**src/rtl/ps2_rx.sv**
```systemverilog
// ps2_rx: parametrised PS/2-style serial receiver.
// Synchronises the asynchronous device clock/data pair onto sysclk, removes
// short clock glitches, deframes start/data/parity/stop on each falling edge
// of the filtered clock, and delivers completed words through a show-ahead
// FIFO with a valid/ready handshake. Framing faults and FIFO overflow are
// reported as registered one-cycle pulses; the receiver always self-recovers.

module ps2_rx #(
  parameter int DATA_BITS   = 8,
  parameter int PARITY      = 1,
  parameter int SYNC_STAGES = 2,
  parameter int FILTER      = 4,
  parameter int TIMEOUT     = 2000,
  parameter int FIFO_DEPTH  = 4
) (
  input  logic                 sysclk,
  input  logic                 reset,
  input  logic                 clk,
  input  logic                 dat,
  output logic [DATA_BITS-1:0] word,
  output logic                 valid,
  input  logic                 ready,
  output logic                 err_start,
  output logic                 err_parity,
  output logic                 err_stop,
  output logic                 err_timeout,
  output logic                 overflow
);

  localparam int CNT_W = $clog2(DATA_BITS + 1);
  localparam int FLT_W = $clog2(FILTER + 1);
  localparam int WD_W  = $clog2(TIMEOUT + 1);
  localparam int PTR_W = $clog2(FIFO_DEPTH);
  localparam int OCC_W = PTR_W + 1;

  localparam logic [1:0] ST_IDLE = 2'd0;
  localparam logic [1:0] ST_DATA = 2'd1;
  localparam logic [1:0] ST_PRTY = 2'd2;
  localparam logic [1:0] ST_STOP = 2'd3;

  // True when the received parity bit matches the configured parity mode.
  function automatic logic parity_good(input logic [DATA_BITS-1:0] d, input logic p);
    logic x;
    x = (^d) ^ p;
    if (PARITY == 2) begin
      parity_good = ~x;
    end else begin
      parity_good = x;
    end
  endfunction

  // ---------------------------------------------------------------------
  // Synchroniser and glitch filter
  // ---------------------------------------------------------------------
  logic [SYNC_STAGES-1:0] clk_sync_r;
  logic [SYNC_STAGES-1:0] dat_sync_r;
  logic                   clk_s;
  logic                   dat_s;
  logic                   fclk_r;
  logic                   fclk_d_r;
  logic [FLT_W-1:0]       flt_cnt_r;
  logic                   sample_s;

  assign clk_s    = clk_sync_r[SYNC_STAGES-1];
  assign dat_s    = dat_sync_r[SYNC_STAGES-1];
  // One sample event per accepted 1->0 transition of the filtered clock.
  assign sample_s = fclk_d_r & ~fclk_r;

  // Shift the raw lines through the synchroniser chains; idle-high after reset.
  always_ff @(posedge sysclk) begin
    if (reset) begin
      clk_sync_r <= {SYNC_STAGES{1'b1}};
      dat_sync_r <= {SYNC_STAGES{1'b1}};
    end else begin
      clk_sync_r <= {clk_sync_r[SYNC_STAGES-2:0], clk};
      dat_sync_r <= {dat_sync_r[SYNC_STAGES-2:0], dat};
    end
  end

  // Accept a new clock level only after it has held for FILTER cycles.
  always_ff @(posedge sysclk) begin
    if (reset) begin
      fclk_r    <= 1'b1;
      fclk_d_r  <= 1'b1;
      flt_cnt_r <= {FLT_W{1'b0}};
    end else begin
      fclk_d_r <= fclk_r;
      if (clk_s == fclk_r) begin
        flt_cnt_r <= {FLT_W{1'b0}};
      end else if (flt_cnt_r == FLT_W'(FILTER - 1)) begin
        fclk_r    <= clk_s;
        flt_cnt_r <= {FLT_W{1'b0}};
      end else begin
        flt_cnt_r <= flt_cnt_r + {{(FLT_W-1){1'b0}}, 1'b1};
      end
    end
  end

  // ---------------------------------------------------------------------
  // Deframing FSM with watchdog
  // ---------------------------------------------------------------------
  logic [1:0]           state_r,   state_n;
  logic [CNT_W-1:0]     bit_cnt_r, bit_cnt_n;
  logic [DATA_BITS-1:0] shreg_r,   shreg_n;
  logic                 bad_r,     bad_n;
  logic [WD_W-1:0]      wd_r,      wd_n;
  logic                 push_s;
  logic                 e_start_s, e_par_s, e_stop_s, e_tmo_s;
  logic                 err_start_r, err_parity_r, err_stop_r, err_timeout_r;

  // Next-state, framing checks and watchdog decisions for the current cycle.
  always_comb begin
    state_n   = state_r;
    bit_cnt_n = bit_cnt_r;
    shreg_n   = shreg_r;
    bad_n     = bad_r;
    wd_n      = wd_r;
    push_s    = 1'b0;
    e_start_s = 1'b0;
    e_par_s   = 1'b0;
    e_stop_s  = 1'b0;
    e_tmo_s   = 1'b0;
    if (sample_s) begin
      wd_n = {WD_W{1'b0}};
      case (state_r)
        ST_IDLE: begin
          if (!dat_s) begin
            state_n   = ST_DATA;
            bit_cnt_n = {CNT_W{1'b0}};
            bad_n     = 1'b0;
          end else begin
            e_start_s = 1'b1;
          end
        end
        ST_DATA: begin
          // LSB arrives first, so each new bit enters at the MSB end.
          shreg_n   = {dat_s, shreg_r[DATA_BITS-1:1]};
          bit_cnt_n = bit_cnt_r + {{(CNT_W-1){1'b0}}, 1'b1};
          if (bit_cnt_r == CNT_W'(DATA_BITS - 1)) begin
            state_n = (PARITY == 0) ? ST_STOP : ST_PRTY;
          end else begin
            state_n = ST_DATA;
          end
        end
        ST_PRTY: begin
          if (!parity_good(shreg_r, dat_s)) begin
            e_par_s = 1'b1;
            bad_n   = 1'b1;
          end else begin
            bad_n   = bad_r;
          end
          // Always consume the stop slot so it is never taken as a start bit.
          state_n = ST_STOP;
        end
        ST_STOP: begin
          if (bad_r) begin
            push_s = 1'b0;
          end else if (dat_s) begin
            push_s = 1'b1;
          end else begin
            e_stop_s = 1'b1;
          end
          state_n = ST_IDLE;
        end
        default: begin
          state_n = ST_IDLE;
        end
      endcase
    end else if (state_r != ST_IDLE) begin
      if (wd_r == WD_W'(TIMEOUT - 1)) begin
        wd_n    = {WD_W{1'b0}};
        e_tmo_s = 1'b1;
        state_n = ST_IDLE;
      end else begin
        wd_n = wd_r + {{(WD_W-1){1'b0}}, 1'b1};
      end
    end else begin
      wd_n = {WD_W{1'b0}};
    end
  end

  // FSM state, shift register, watchdog and registered error pulses.
  always_ff @(posedge sysclk) begin
    if (reset) begin
      state_r       <= ST_IDLE;
      bit_cnt_r     <= {CNT_W{1'b0}};
      shreg_r       <= {DATA_BITS{1'b0}};
      bad_r         <= 1'b0;
      wd_r          <= {WD_W{1'b0}};
      err_start_r   <= 1'b0;
      err_parity_r  <= 1'b0;
      err_stop_r    <= 1'b0;
      err_timeout_r <= 1'b0;
    end else begin
      state_r       <= state_n;
      bit_cnt_r     <= bit_cnt_n;
      shreg_r       <= shreg_n;
      bad_r         <= bad_n;
      wd_r          <= wd_n;
      err_start_r   <= e_start_s;
      err_parity_r  <= e_par_s;
      err_stop_r    <= e_stop_s;
      err_timeout_r <= e_tmo_s;
    end
  end

  // ---------------------------------------------------------------------
  // Show-ahead output FIFO with registered head
  // ---------------------------------------------------------------------
  logic [DATA_BITS-1:0] mem_r [FIFO_DEPTH];
  logic [PTR_W-1:0]     rd_ptr_r, rd_ptr_n;
  logic [PTR_W-1:0]     wr_ptr_r, wr_ptr_n;
  logic [OCC_W-1:0]     occ_r,    occ_n;
  logic [OCC_W-1:0]     remain_s;
  logic [DATA_BITS-1:0] head_n;
  logic [DATA_BITS-1:0] word_r;
  logic                 valid_r;
  logic                 overflow_r;
  logic                 pop_s, full_s, wr_en_s, ovf_s;

  assign pop_s   = valid_r & ready;
  assign full_s  = (occ_r == OCC_W'(FIFO_DEPTH));
  // A pop in the same cycle frees the slot a full FIFO would otherwise lack.
  assign wr_en_s = push_s & (~full_s | pop_s);
  assign ovf_s   = push_s & full_s & ~pop_s;

  // Pointer/occupancy update and the head value visible next cycle.
  always_comb begin
    rd_ptr_n = rd_ptr_r;
    wr_ptr_n = wr_ptr_r;
    occ_n    = occ_r;
    remain_s = occ_r - OCC_W'(pop_s);
    head_n   = {DATA_BITS{1'b0}};
    if (pop_s) begin
      rd_ptr_n = rd_ptr_r + {{(PTR_W-1){1'b0}}, 1'b1};
    end else begin
      rd_ptr_n = rd_ptr_r;
    end
    if (wr_en_s) begin
      wr_ptr_n = wr_ptr_r + {{(PTR_W-1){1'b0}}, 1'b1};
    end else begin
      wr_ptr_n = wr_ptr_r;
    end
    case ({wr_en_s, pop_s})
      2'b10:   occ_n = occ_r + {{(OCC_W-1){1'b0}}, 1'b1};
      2'b01:   occ_n = occ_r - {{(OCC_W-1){1'b0}}, 1'b1};
      default: occ_n = occ_r;
    endcase
    // When nothing older remains, the word being pushed becomes the head.
    if (occ_n == {OCC_W{1'b0}}) begin
      head_n = {DATA_BITS{1'b0}};
    end else if (remain_s == {OCC_W{1'b0}}) begin
      head_n = shreg_r;
    end else begin
      head_n = mem_r[rd_ptr_n];
    end
  end

  // FIFO storage write port.
  always_ff @(posedge sysclk) begin
    if (wr_en_s) begin
      mem_r[wr_ptr_r] <= shreg_r;
    end
  end

  // FIFO control state and registered head/valid/overflow outputs.
  always_ff @(posedge sysclk) begin
    if (reset) begin
      rd_ptr_r   <= {PTR_W{1'b0}};
      wr_ptr_r   <= {PTR_W{1'b0}};
      occ_r      <= {OCC_W{1'b0}};
      word_r     <= {DATA_BITS{1'b0}};
      valid_r    <= 1'b0;
      overflow_r <= 1'b0;
    end else begin
      rd_ptr_r   <= rd_ptr_n;
      wr_ptr_r   <= wr_ptr_n;
      occ_r      <= occ_n;
      word_r     <= head_n;
      valid_r    <= (occ_n != {OCC_W{1'b0}});
      overflow_r <= ovf_s;
    end
  end

  assign word        = word_r;
  assign valid       = valid_r;
  assign err_start   = err_start_r;
  assign err_parity  = err_parity_r;
  assign err_stop    = err_stop_r;
  assign err_timeout = err_timeout_r;
  assign overflow    = overflow_r;

endmodule

```
**config.mk**
```make
export PLATFORM = asap7
export DESIGN_NAME = ps2_rx
export DESIGN_NICKNAME = d
export VERILOG_FILES = /design/src/rtl/ps2_rx.sv
export SDC_FILE = /design/constraint.sdc
export NUM_CORES = 1
export LEC_CHECK = 0
export ABC_AREA = 1
export ABC_CLOCK_PERIOD_IN_PS = 370
export BUFFER_PORTS_ARGS = -buffer_cell BUFx2_ASAP7_75t_R
export CORE_MARGIN = 1.5
export CORE_UTILIZATION = 45
export CORNER = TC
export DETAILED_ROUTE_END_ITERATION = 12
export GPL_ROUTABILITY_DRIVEN = 0
export GPL_TIMING_DRIVEN = 0
export PLACE_DENSITY_LB_ADDON = 0.3
export SETUP_SLACK_MARGIN = 50.0
export SLEW_MARGIN = 20
export SYNTH_ARGS = -nofsm -noshare
export SYNTH_HDL_FRONTEND = slang
export SYNTH_SLANG_ARGS = --single-unit
```
**constraint.sdc**
```tcl
# times in ps, capacitances in fF
create_clock -name sysclk -period 370 [get_ports sysclk]
set_input_delay 37 -clock sysclk [delete_from_list [all_inputs] [get_ports sysclk]]
set_output_delay 37 -clock sysclk [all_outputs]
set_load 3 [all_outputs]
```
### Word-level counts from Yosys, hierarchy flattened

Memory sizes are Yosys's and may differ from the RTL's.
Cells that the tools add are included.

| cells by class | value |
|---|---|
| add/subtract/negate cells | 8 |
| equal/unequal tests | 13 |
| mux-type cells | 23 |
| bitwise logic cells | 16 |
| reductions and logical operators | 22 |

Operators by type and width:

| cell | number |
|---|---|
| $mux 2 | 6 |
| $reduce_or 3->1 | 4 |
| $add 11x1->11 const B | 1 |
| $eq 11x11->1 const B | 1 |
| $mux 1 | 11 |
| $reduce_bool 2->1 | 5 |
| $not 1->1 | 9 |
| $mux 8 | 1 |
| $pmux 2 s4 | 1 |
| $pmux 4 s2 | 1 |
| $reduce_or 4->1 | 2 |
| $reduce_xor 8->1 | 1 |
| $add 3x1->3 const B | 2 |
| $eq 2x2->1 const B | 3 |
| $logic_not 3->1 | 2 |
| $pmux 3 s2 | 1 |
| $reduce_and 3->1 | 2 |
| $and 1x1->1 | 5 |
| $add 2x1->2 const B | 2 |
| $add 4x1->4 const B | 1 |
| $eq 2x1->1 const B | 2 |
| $eq 4x3->1 const B | 1 |
| $mux 4 | 1 |
| $ne 2x2->1 const B | 2 |
| other kinds (14) | 15 |

| word-level totals | value |
|---|---|
| register bits | 56 |
| bits in writable memories | 32 |
| input bits | 5 |
| memories kept | 1 |

Memory list:

| name | words | width | rd ports | clocked after memory_dff | wr ports | RTL line | source |
|---|---|---|---|---|---|---|---|
| mem_r | 4 | 8 | 1 | 0 | 1 | 210 | `logic [DATA_BITS-1:0] mem_r [FIFO_DEPTH];` |

### Longest topological paths before layout

Gate-level depths: netlist (run 1).

| logic depth | value |
|---|---|
| depth in word-level cells | 9 |
| depth in mapped cells | 11 |

### Worst setup path after synthesis (run 1)

Ideal clock, no wire load.

| path | value |
|---|---|
| path kind | reg-to-reg |
| start point | register fclk_r |
| end point | register valid_r (netlist: valid) |
| setup time | 20.4 ps |
| arrival time | 273.8 ps |
| path slack | 75.8 ps |
| cell stages (with the launch flop) | 9 |
| path buffers | 0 |
| period minus slack after synthesis | 294.2 ps |
| path through | DFFHQNx1 NAND2x2 NOR2x2 NAND2x2 NOR2x2 OAI21x1 XOR2x1 OAI21x1 NAND2x2 |

| on the way | value |
|---|---|
| longest elaborated chain between the ends | 7 |
| elaborated cells on any way between the ends | 8 |
| classes of those cells | eq/ne: 2; mux: 2; bitwise: 3; reduce/logical: 1 |

RTL lines:

| what | RTL line | source |
|---|---|---|
| start, declared | 59 | `logic fclk_r;` |
| start signal, assigned | 91 | `fclk_r <= clk_s;` |
| $not 1->1 * | 67 | `assign sample_s = fclk_d_r & ~fclk_r;` |
| $and 1x1->1 * | 67 |  |
| $mux 1 * | 123 | `if (sample_s) begin` |
| $and 1x1->1 * | 224 | `assign wr_en_s = push_s & (~full_s \| pop_s);` |
| $eq 2x1->1 or $eq 2x2->1 (tied branches) | 244 | `case ({wr_en_s, pop_s})` |
| $pmux 3 s2 * | 244 |  |
| $reduce_bool 3->1 * | 280 | `valid_r <= (occ_n != {OCC_W{1'b0}});` |
| end signal, assigned | 280 |  |
| end, declared | 217 | `logic valid_r;` |

Every way passes the cells marked *; elsewhere a longest branch is shown, timed or not.
A chain may end at the register's enable or synchronous reset.

### Worst setup path in the final report (run 1)

| path | value |
|---|---|
| start point | register fclk_r |
| end point | register wr_ptr_r[1] |

| on the way | value |
|---|---|
| longest elaborated chain between the ends | 4 |

RTL lines:

| what | RTL line | source |
|---|---|---|
| $not 1->1 | 67 |  |
| $and 1x1->1 | 67 |  |
| $mux 1 | 123 |  |
| $and 1x1->1 | 224 |  |
| end signal, assigned | 270 | `wr_ptr_r <= {PTR_W{1'b0}};` |
| end signal, assigned | 277 | `wr_ptr_r <= wr_ptr_n;` |
| end, declared | 212 | `logic [PTR_W-1:0] wr_ptr_r, wr_ptr_n;` |

No other way between the ends.

==> impl_metrics.env, run 1 <==
export IMPL_dpl_cell_area_um2=63.2
export IMPL_cell_internal_pwr_uw=437
export IMPL_ir_drop_v=0.00222
export IMPL_end_kind="flip-flop"
export IMPL_fillers=648
export IMPL_syn_cell_area_um2=59.4
export IMPL_vias=3567
export IMPL_dr_wl_m3_um=451
export IMPL_drive_gt1_share_pct=24.2
export IMPL_holdWs_ps=10.9
export IMPL_p_leak_nw=60.8
export IMPL_io_buffer_count=18
export IMPL_fmax_ghz=3.29
export IMPL_track_usage_pct=5.53
export IMPL_io_pins=19
export IMPL_ant_nets=0
export IMPL_totalWireLength_um=890
export IMPL_rows=42
export IMPL_viasPerCell=6.11
export IMPL_drt_iter0_markers=68
export IMPL_power_share_clock_pct=21.6
export IMPL_fin_crit_ps=304
export IMPL_die_width_um=14.5
export IMPL_ctsRootBufferMaster="BUFx4"
export IMPL_slew_violations=0
export IMPL_synth_cell_types=28
export IMPL_antenna_cells=0
export IMPL_clk_latency_ps=64
export IMPL_nets=503
export IMPL_dr_pass1_iters=2
export IMPL_grt_pass1_vias=3488
export IMPL_setup_viol=0
export IMPL_wl_per_cell_um=1.52
export IMPL_tightest_slew_ps=78.5
export IMPL_synth_warning_count=1
export IMPL_fin_setup_tns_ps=0
export IMPL_crit_arrival_ps=356
export IMPL_overflow=0
export IMPL_hold_path_class="in2reg"
export IMPL_rsz0062_at_grt="false"
export IMPL_cts_sinks=88
export IMPL_layout_common_cells="DFFHQNx1, NOR2x1, INVx1, AO21x1, NAND2x1"
export IMPL_worst_path_max_fanout=10
export IMPL_clockBufferDepth=2
export IMPL_stdcell_area_um2=65.2
export IMPL_final_common_cell="DFFHQNx1"
export IMPL_drt_m2_wl_um=365
export IMPL_hold_viol=0
export IMPL_cts_tree="done"
export IMPL_finalNonFillerCells=584
export IMPL_status="finished clean"
export IMPL_power_switching_uw=212
export IMPL_synth_seq_cells=88
export IMPL_path_cells="NAND2x2, NOR2x2, NAND2x2, NOR2x2, AND3x1, BUFx3, BUFx3, NOR2x1, AND2x2"
export IMPL_syn_to_final_growth_pct=9.67
export IMPL_path_delay_family="simple AND/OR/NAND/NOR gates"
export IMPL_grt_pass1_wl_um=1530
export IMPL_max_stage_delay_ps=77
export IMPL_start_util_pct=45.8
export IMPL_maxCapViolCount=0
export IMPL_syn_nets=466
export IMPL_critPathRequiredTime_ps=422
export IMPL_clk_pin_slew_worst_paths_ps=23
export IMPL_power_density_nw_per_um2=9950
export IMPL_chipHeight_um=14.5
export IMPL_core_area_um2=130
export IMPL_synth_cells=461
export IMPL_slew_limit_headroom_pct=75.5
export IMPL_synthFlopType="DFFHQNx1"
export IMPL_p_comb_share_pct=30.4
export IMPL_dp_cells=563
export IMPL_swShare_pct=32.7
export IMPL_cts_buffers=9
export IMPL_period_share_pct=82.2
export IMPL_slowest_stage="DFFHQNx1"
export IMPL_path_buf_inv=2
export IMPL_synth_seq_area_share_pct=43.2
export IMPL_drc=0
export IMPL_die_area_um2=210
export IMPL_seq_power_share_pct=48.0
export IMPL_synthArstFlopShare_pct=0
export IMPL_top_layer_used="M5"
export IMPL_dp_hpwl_um=689
export IMPL_h_tree_depth=3
export IMPL_grt_max_degree=13
export IMPL_start_kind="flip-flop"
export IMPL_finClkSkew_ps=4.30
export IMPL_syn_avg_cell_area_um2=0.129
export IMPL_crit_type="reg2reg"
export IMPL_m4_length_um=54
stage by stage:
stage               utilization [%]  total power [mW]  setup WS, ps
finish                         50.2             0.649          65.9
global route                   50.2             0.672          53.8
CTS                            49.7             0.641          55.0
floorplan                         -             0.479          75.8
detailed placement             48.7             0.509          56.6
global placement               48.7             0.508          58.9
cells by family after synthesis:
family,count (synthesis),share of synthesized area (%)
buf+inv,79,7.51
simple gates,169,26.2
xor+xnor,13,3.53
compound gates,112,19.6
flops,88,43.2
synthesized netlist by cell type (3+ instances only):
master,count,share of area (%)
NAND2x1,30,4.4
OR2x2,3,0.44
AO21x1,48,7.1
OA211x2,9,1.8
OR4x1,3,0.52
DFFHQNx1,88,43
BUFx2,6,0.74
OAI21x1,26,5.1
NAND2x2,6,1.5
BUFx3,12,1.8
INVx1,55,4.0
AND3x1,19,2.8
OR3x1,6,0.88
NOR2x2,5,1.2
OA21x2,5,0.86
AOI21x1,23,4.5
AND2x2,18,2.7
XOR2x2,11,3.0
NOR2x1,76,11
worst paths after layout:
kind,from,depth (start not counted),slack (ps),to
setup / recovery,fclk_r,9,66,wr_ptr_r[1]
hold / removal,dat,3,11,dat_sync_r[0]
setup reg to reg,fclk_r,9,66,wr_ptr_r[1]
hold reg to reg,dat_sync_r[0],1,46,dat_sync_r[1]
layout make-up:
cell class	count	area [um2]	area share, %
Multi-Input combinational cell	294	29.3	45.0
Clock buffer	12	1.18	1.81
Tap cell	84	2.45	3.76
Timing Repair Buffer	26	2.04	3.13
Buffer	20	1.78	2.73
Inverter	59	2.68	4.12
Clock inverter	1	0.0729	0.112
Sequential cell	88	25.7	39.4
worst min-delay path: stages:
cell and delay, ps:
BUFx2 15, BUFx2 17, OR2x2 21
sequential cells by signal, indices dropped and copies added (netlist names), 3 cells and up:
signal / flops
shreg_r: 8
bit_cnt_r: 4
wd_r: 11
occ_r: 3
word: 8
flt_cnt_r: 3
mem_r: 32
repair_timing:
| action | in CTS | in global routing |
|---|---|---|
| resized for setup | 0 | 0 |
| setup buffers | 0 | 6 |
| endpoints found under the setup margin | 0 | 9 |
| endpoints found under the hold margin | 2 | 0 |
| hold buffers | 2 | 0 |
per-layer routing:
metal	GRT usage (%)	up-vias
M1	-	1535
M4	1.93	18
M2	11.7	1909
M7	0	-
M3	11.5	105
M6	0	0
M5	1.70	0
power groups by stage:
stage | Sequential [mW] | Combinational (mW) | Clock (mW)
6_report | 0.311 | 0.197 | 0.140
5_1_grt | 0.312 | 0.209 | 0.151
4_1_cts | 0.311 | 0.186 | 0.144
3_5_place_dp | 0.324 | 0.185 | 0
3_3_place_gp | 0.324 | 0.184 | 0
2_1_floorplan | 0.323 | 0.156 | 0
(Power assumes the default switching activity.)
==> run 2: changes to the inputs <==
ABC_AREA = 0   (was 1)
ABC_CLOCK_PERIOD_IN_PS = 257   (was 370)
clock period = 257 ps   (was 370 ps; I/O delays follow)
==> run 2 against run 1 <==
The flow now finishes with violations (negative setup slack); fmax up 7.7%; clock skew up 0.36 ps; highest routed layer unchanged; critical endpoint is now mem_r[1][7]; sequential power up 30%; die area down 0.95%; register-to-register slack worse by 91 ps; routed wire length up 21%; clock power up 56%; worst setup slack worse by 91 ps; synthesized cell count down 8.9%; count of clock-buffer cells in the layout up 2; cell area up 11%; synthesized area down 1.2%; critical path type unchanged.
==> impl_metrics.env, run 2 <==
export IMPL_status="finished, violations left"
export IMPL_violations="negative setup slack"
export IMPL_finClkSkew_ps=4.65
export IMPL_crit_top_cell="BUFx6f"
export IMPL_core_area_um2=126
export IMPL_slowest_stage="DFFHQNx1"
export IMPL_setup_ws_ps=-25.4
export IMPL_cts_buffers=9
export IMPL_cts_tree="done"
export IMPL_h_tree_depth=3
export IMPL_clk_latency_ps=65
export IMPL_power_share_clock_pct=34.4
export IMPL_clockBufferDepth=2
export IMPL_syn_to_final_growth_pct=22.7
export IMPL_rsz0062_at_grt="true"
export IMPL_dpl_cell_area_um2=63.0
export IMPL_setup_viol=49
export IMPL_grt_pass1_vias=3639
export IMPL_vias=3777
export IMPL_synth_xor_area_share_pct=4.92
export IMPL_power_switching_uw=133
export IMPL_synth_cells=420
export IMPL_seqCellArea_um2=25.7
export IMPL_synth_common_cells="DFFHQNx1, AND2x2, INVx1"
export IMPL_ctsRootBufferMaster="BUFx4"
export IMPL_slew_violations=0
export IMPL_drt_m2_wl_um=436
export IMPL_hold_viol=0
export IMPL_synthAdderAreaFrac_pct=0
export IMPL_yosys_area_top_type="DFFHQNx1"
export IMPL_seq_power_share_pct=63.6
export IMPL_path_cells="BUFx6f, OR3x1, OR5x1, BUFx3, OR2x2, BUFx6f, NAND2x1, OA21x2"
export IMPL_syn_cell_area_um2=58.7
export IMPL_top_register="mem_r"
export IMPL_period_share_pct=110
export IMPL_io_buffer_count=18
export IMPL_synth_seq_cells=88
export IMPL_start_util_pct=46.5
export IMPL_die_width_um=14.4
export IMPL_wl_per_cell_um=1.82
export IMPL_nets=510
export IMPL_min_to="fclk_r"
export IMPL_multi_input_area_um2=30.7
export IMPL_synth_most_common_cell="DFFHQNx1"
export IMPL_dp_hpwl_um=708
export IMPL_slew_limit_headroom_pct=71.3
export IMPL_die_area_um2=208
export IMPL_cts_sinks=88
export IMPL_drt_iter0_markers=75
export IMPL_start_kind="flip-flop"
export IMPL_dp_cells=520
export IMPL_p_comb_share_pct=2.1
export IMPL_synth_warning_count=1
export IMPL_tightest_slew_ps=91.8
export IMPL_hold_path_class="in2reg"
export IMPL_swShare_pct=20.9
export IMPL_reg2regPathDepth=8
export IMPL_path_buf_inv=3
export IMPL_fillers=594
export IMPL_drc=0
export IMPL_final_common_cell="DFFHQNx1"
export IMPL_antenna_cells=0
export IMPL_ant_nets=0
export IMPL_r2r_slack_ps=-25
export IMPL_fmax_ghz=3.54
export IMPL_holdWs_ps=5.04
export IMPL_crit_arrival_ps=336
export IMPL_dr_pass1_iters=3
export IMPL_synth_cell_types=32
export IMPL_power_density_nw_per_um2=8800
export IMPL_fin_crit_ps=282
export IMPL_io_pins=19
export IMPL_synthFlopType="DFFHQNx1"
export IMPL_critPathRequiredTime_ps=310
export IMPL_ir_drop_v=0.00257
export IMPL_max_stage_delay_ps=55
export IMPL_maxCapViolCount=0
export IMPL_totalWireLength_um=1080
export IMPL_cell_internal_pwr_uw=501
export IMPL_hp_start="reset"
export IMPL_largest_reg_flops=32
export IMPL_synth_seq_area_share_pct=43.7
export IMPL_finalNonFillerCells=590
export IMPL_drive_gt1_share_pct=48.8
export IMPL_yosys_area_share_simple_pct=23.0
export IMPL_worst_path_max_fanout=5
export IMPL_overflow=0
export IMPL_m4_length_um=49
export IMPL_rows=41
export IMPL_clk_pin_slew_worst_paths_ps=25
export IMPL_end_kind="flip-flop"
export IMPL_synth_compound_area_share_pct=22.1
export IMPL_syn_nets=425
export IMPL_path_delay_family="simple AND/OR/NAND/NOR gates"
export IMPL_synthArstFlopShare_pct=0
export IMPL_viasPerCell=6.40
export IMPL_p_leak_nw=85.6
export IMPL_largest_registers="mem_r (32), wd_r (11)"
export IMPL_grt_pass1_wl_um=1730
export IMPL_chipHeight_um=14.4
export IMPL_grt_max_degree=13
export IMPL_dr_wl_m3_um=569
export IMPL_timing_rr_start="state_r[1]"
export IMPL_r2r_end="mem_r[1][7]"
export IMPL_synth_area_top_cells="DFFHQNx1, AND2x2, AOI21x1"
export IMPL_stdcell_area_um2=72.0
export IMPL_syn_avg_cell_area_um2=0.140
export IMPL_whs_path_depth=3
export IMPL_synth_comb_area_leader="simple AND/OR/NAND/NOR gates"
export IMPL_track_usage_pct=6.40
export IMPL_synth_top_area_share_pct=43.7
export IMPL_layout_common_cells="DFFHQNx1, AND2x2, BUFx6f, INVx1, BUFx2"
export IMPL_crit_type="reg2reg"
## run 2: cell count changes in the layout (fill, tap and decap cells not counted), moves of 8 or more
cell and delta:
AND2x2 +17, OA211x2 +8, OAI21x1 -22, OA21x2 +13, OR2x2 +12, INVx1 -22, NOR2x1 -72, XNOR2x2 +11
AOI211x1 +8, BUFx3 +12, BUFx6f +31, AO21x1 -35
## run 2: worst max path at each step
| stage | to | cells past startpoint | from | slack (ps) |
|---|---|---|---|---|
| 5_1_grt | word[6] | 7 | state_r[0] | -32 |
| 3_3_place_gp | wd_r[10] | 6 | wd_r[0] | -53 |
| 6_report | mem_r[1][7] | 8 | state_r[1] | -25 |
| 2_1_floorplan | wd_r[10] | 6 | wd_r[0] | -43 |
| 4_1_cts | mem_r[1][7] | 8 | state_r[0] | -23 |
| 3_5_place_dp | wd_r[10] | 6 | wd_r[0] | -56 |
## run 2: what timing repair did
action / in CTS / in global routing
cloned: 2 / 1
hold buffers: 7 / 0
pin swaps: 31 / 23
gates resized for setup: 29 / 30
endpoints found under the hold margin: 3 / 0
endpoints found under the setup margin: 72 / 73
setup buffers: 37 / 9
## run 2: layer usage
metal	part of all wire (%)	global-route usage (%)
M2	41	13.3
M3	53	13.9
M5	1.9	1.72
M7	0	0
M4	4.6	2.02
M6	0	0
## run 2: final cells by class
| type | instances | area share, % |
|---|---|---|
| buffer | 22 | 3.50 |
| inverter | 38 | 2.47 |
| sequential | 88 | 35.7 |
| multi-input combinational | 273 | 42.6 |
| tap | 82 | 3.32 |
| clock buffer | 14 | 1.96 |
| timing repair buffer | 73 | 10.5 |
## run 2: tightest hold or removal path: stages
cell and delay, ps:
BUFx2 15, BUFx2 24, AO21x1 21
## run 2: logic make-up after synthesis
family | Yosys count
AND/OR/NAND/NOR | 150
AO/OA/AOI/OAI | 104
flip-flops | 88
buffers and inverters | 60
XOR/XNOR | 18
## run 2: power by group through the flow
stage	clock network [mW]	logic, mW	registers [mW]
floorplan	0	0.00682	0.420
global route	0.236	0.0136	0.403
finish	0.218	0.0130	0.403
global placement	0	0.00970	0.420
detailed placement	0	0.00980	0.420
CTS	0.223	0.0129	0.403
## run 2: through the flow
| stage | TNS (ps) | utilization, % | worst slack, ps | power [mW] |
|---|---|---|---|---|
| 2_1_floorplan | -700 | - | -43.1 | 0.427 |
| 3_3_place_gp | -1337 | 50.0 | -52.8 | 0.430 |
| 3_5_place_dp | -1441 | 50.0 | -56.3 | 0.430 |
| 4_1_cts | -792 | 55.4 | -23.3 | 0.639 |
| 5_1_grt | -1122 | 57.1 | -32.2 | 0.652 |
| 6_report | -795 | 57.1 | -25.4 | 0.634 |
==> run 3: changes to the inputs <==
GPL_TIMING_DRIVEN = default   (was 0)
==> run 3 against run 2 <==
The flow still finishes with violations (negative setup slack); largest cell class unchanged; count of clock-buffer cells in the layout did not move; sequential power barely moved; cell area rose by 0.40%; highest routed layer unchanged; critical endpoint is now word[3].
==> impl_metrics.env, run 3 (synthesized netlist as in run 2, its figures left out) <==
export IMPL_totalWireLength_um=1070
export IMPL_cts_buffers=9
export IMPL_ant_nets=0
export IMPL_max_stage_delay_ps=59
export IMPL_slew_limit_headroom_pct=72.0
export IMPL_overflow=0
export IMPL_io_pins=19
export IMPL_rsz0062_at_grt="true"
export IMPL_violations="negative setup slack"
export IMPL_grt_util_m4_pct=2.45
export IMPL_setup_viol=10
export IMPL_top_register="mem_r"
export IMPL_start_util_pct=46.5
export IMPL_antenna_cells=0
export IMPL_vias=3896
export IMPL_layout_common_cells="DFFHQNx1, BUFx3, AND2x2, INVx1, AOI21x1"
export IMPL_largest_reg_flops=32
export IMPL_drt_iter0_markers=90
export IMPL_grt_pass1_vias=3762
export IMPL_grt_pass1_wl_um=1760
export IMPL_hold_viol=0
export IMPL_hold_path_class="in2reg"
export IMPL_ir_drop_v=0.00275
export IMPL_path_buf_inv=2
export IMPL_largest_registers="mem_r (32), wd_r (11)"
export IMPL_cts_tree="done"
export IMPL_seqCellArea_um2=25.7
export IMPL_drive_gt1_share_pct=49.3
export IMPL_setup_ws_ps=-8.87
export IMPL_crit_top_cell="OR3x1"
export IMPL_path_delay_family="simple AND/OR/NAND/NOR gates"
export IMPL_tightest_slew_ps=89.7
export IMPL_power_density_nw_per_um2=8990
export IMPL_critPathRequiredTime_ps=308
export IMPL_cts_sinks=88
export IMPL_die_area_um2=208
export IMPL_maxCapViolCount=0
export IMPL_clockBufferDepth=2
export IMPL_die_width_um=14.4
export IMPL_top_usage_layer="M3"
export IMPL_nets=517
export IMPL_clk_latency_ps=66
export IMPL_chipHeight_um=14.4
export IMPL_viasPerCell=6.50
export IMPL_dp_hpwl_um=755
export IMPL_finalNonFillerCells=599
export IMPL_clk_pin_slew_worst_paths_ps=24
export IMPL_grt_max_degree=18
export IMPL_drc=0
export IMPL_worst_path_max_fanout=9
export IMPL_track_usage_pct=6.49
export IMPL_fmax_ghz=3.76
export IMPL_ctsRootBufferMaster="BUFx4"
export IMPL_core_area_um2=126
export IMPL_crit_type="reg2reg"
export IMPL_dp_cells=554
export IMPL_finClkSkew_ps=4.21
export IMPL_multi_input_area_um2=31.2
export IMPL_p_leak_nw=84.6
export IMPL_dr_pass1_iters=3
export IMPL_crit_arrival_ps=317
export IMPL_period_share_pct=103
export IMPL_dpl_cell_area_um2=65.9
export IMPL_slew_violations=0
export IMPL_power_uw=651
export IMPL_path_cells="INVx1, OR3x1, OR4x2, AND5x1, OR3x1, BUFx6f, AOI211x1"
export IMPL_grt_util_m2_pct=13.2
export IMPL_fin_crit_ps=266
export IMPL_start_kind="flip-flop"
export IMPL_stdcell_area_um2=72.3
export IMPL_use_m3_pct=14.3
export IMPL_syn_to_final_growth_pct=23.2
export IMPL_fillers=628
export IMPL_end_kind="flip-flop"
export IMPL_rows=41
export IMPL_status="finished, violations left"
export IMPL_io_buffer_count=18
export IMPL_wl_per_cell_um=1.79
export IMPL_final_common_cell="DFFHQNx1"
export IMPL_h_tree_depth=3
export IMPL_slowest_stage="DFFHQNx1"
## run 3: worst paths after layout
| path | start | endpoint | slack, ps | cells after the start |
|---|---|---|---|---|
| min | reset | fclk_r | 4 | 3 |
| max reg2reg | bad_r | word[3] | -9 | 7 |
| min reg2reg | clk_sync_r[0] | clk_sync_r[1] | 43 | 1 |
| max | bad_r | word[3] | -9 | 7 |
## run 3: timing repair
item	CTS	global route
endpoints found under the hold margin	3	0
cloned	3	0
hold buffers	7	0
gates resized for setup	33	11
pin swaps	43	16
setup buffers	13	6
setup endpoints to repair	76	75
## run 3: per-layer routing
| layer | wire length, um | up-vias |
|---|---|---|
| M7 | 0 | - |
| M6 | 0 | 0 |
| M5 | 17 | 0 |
| M4 | 52 | 17 |
| M3 | 585 | 110 |
| M2 | 416 | 2162 |
| M1 | - | 1607 |
## run 3: where the power goes
group          switching (mW)  internal, mW  total (mW)
clock network           0.134         0.101       0.235
registers            0.000603         0.402       0.403
logic                 0.00607       0.00648      0.0126
total                   0.141         0.510       0.651
## run 3: area by class of cell
class                      instances  area share (%)
tap                               82            3.31
multi-input combinational        275            43.2
clock inverter                     2           0.202
inverter                          38            2.48
timing repair buffer             100            13.3
sequential                        88            35.5
clock buffer                      14            2.02
## run 3: per-stage QoR
stage | setup slack (ps) | util [%] | TNS (ps) | hold WS, ps
floorplan | -43.1 | - | -700 | 31.4
global placement | -21.8 | 52.3 | -354 | 46.6
detailed placement | -25.3 | 52.3 | -445 | 46.4
CTS | -6.68 | 56.4 | -55.9 | 3.04
global route | -16.5 | 57.3 | -290 | 1.98
finish | -8.87 | 57.3 | -69.4 | 4.26
## run 3: worst min-delay path: stages
cell,delay (ps)
BUFx2,15
BUFx2,24
AO21x1,20
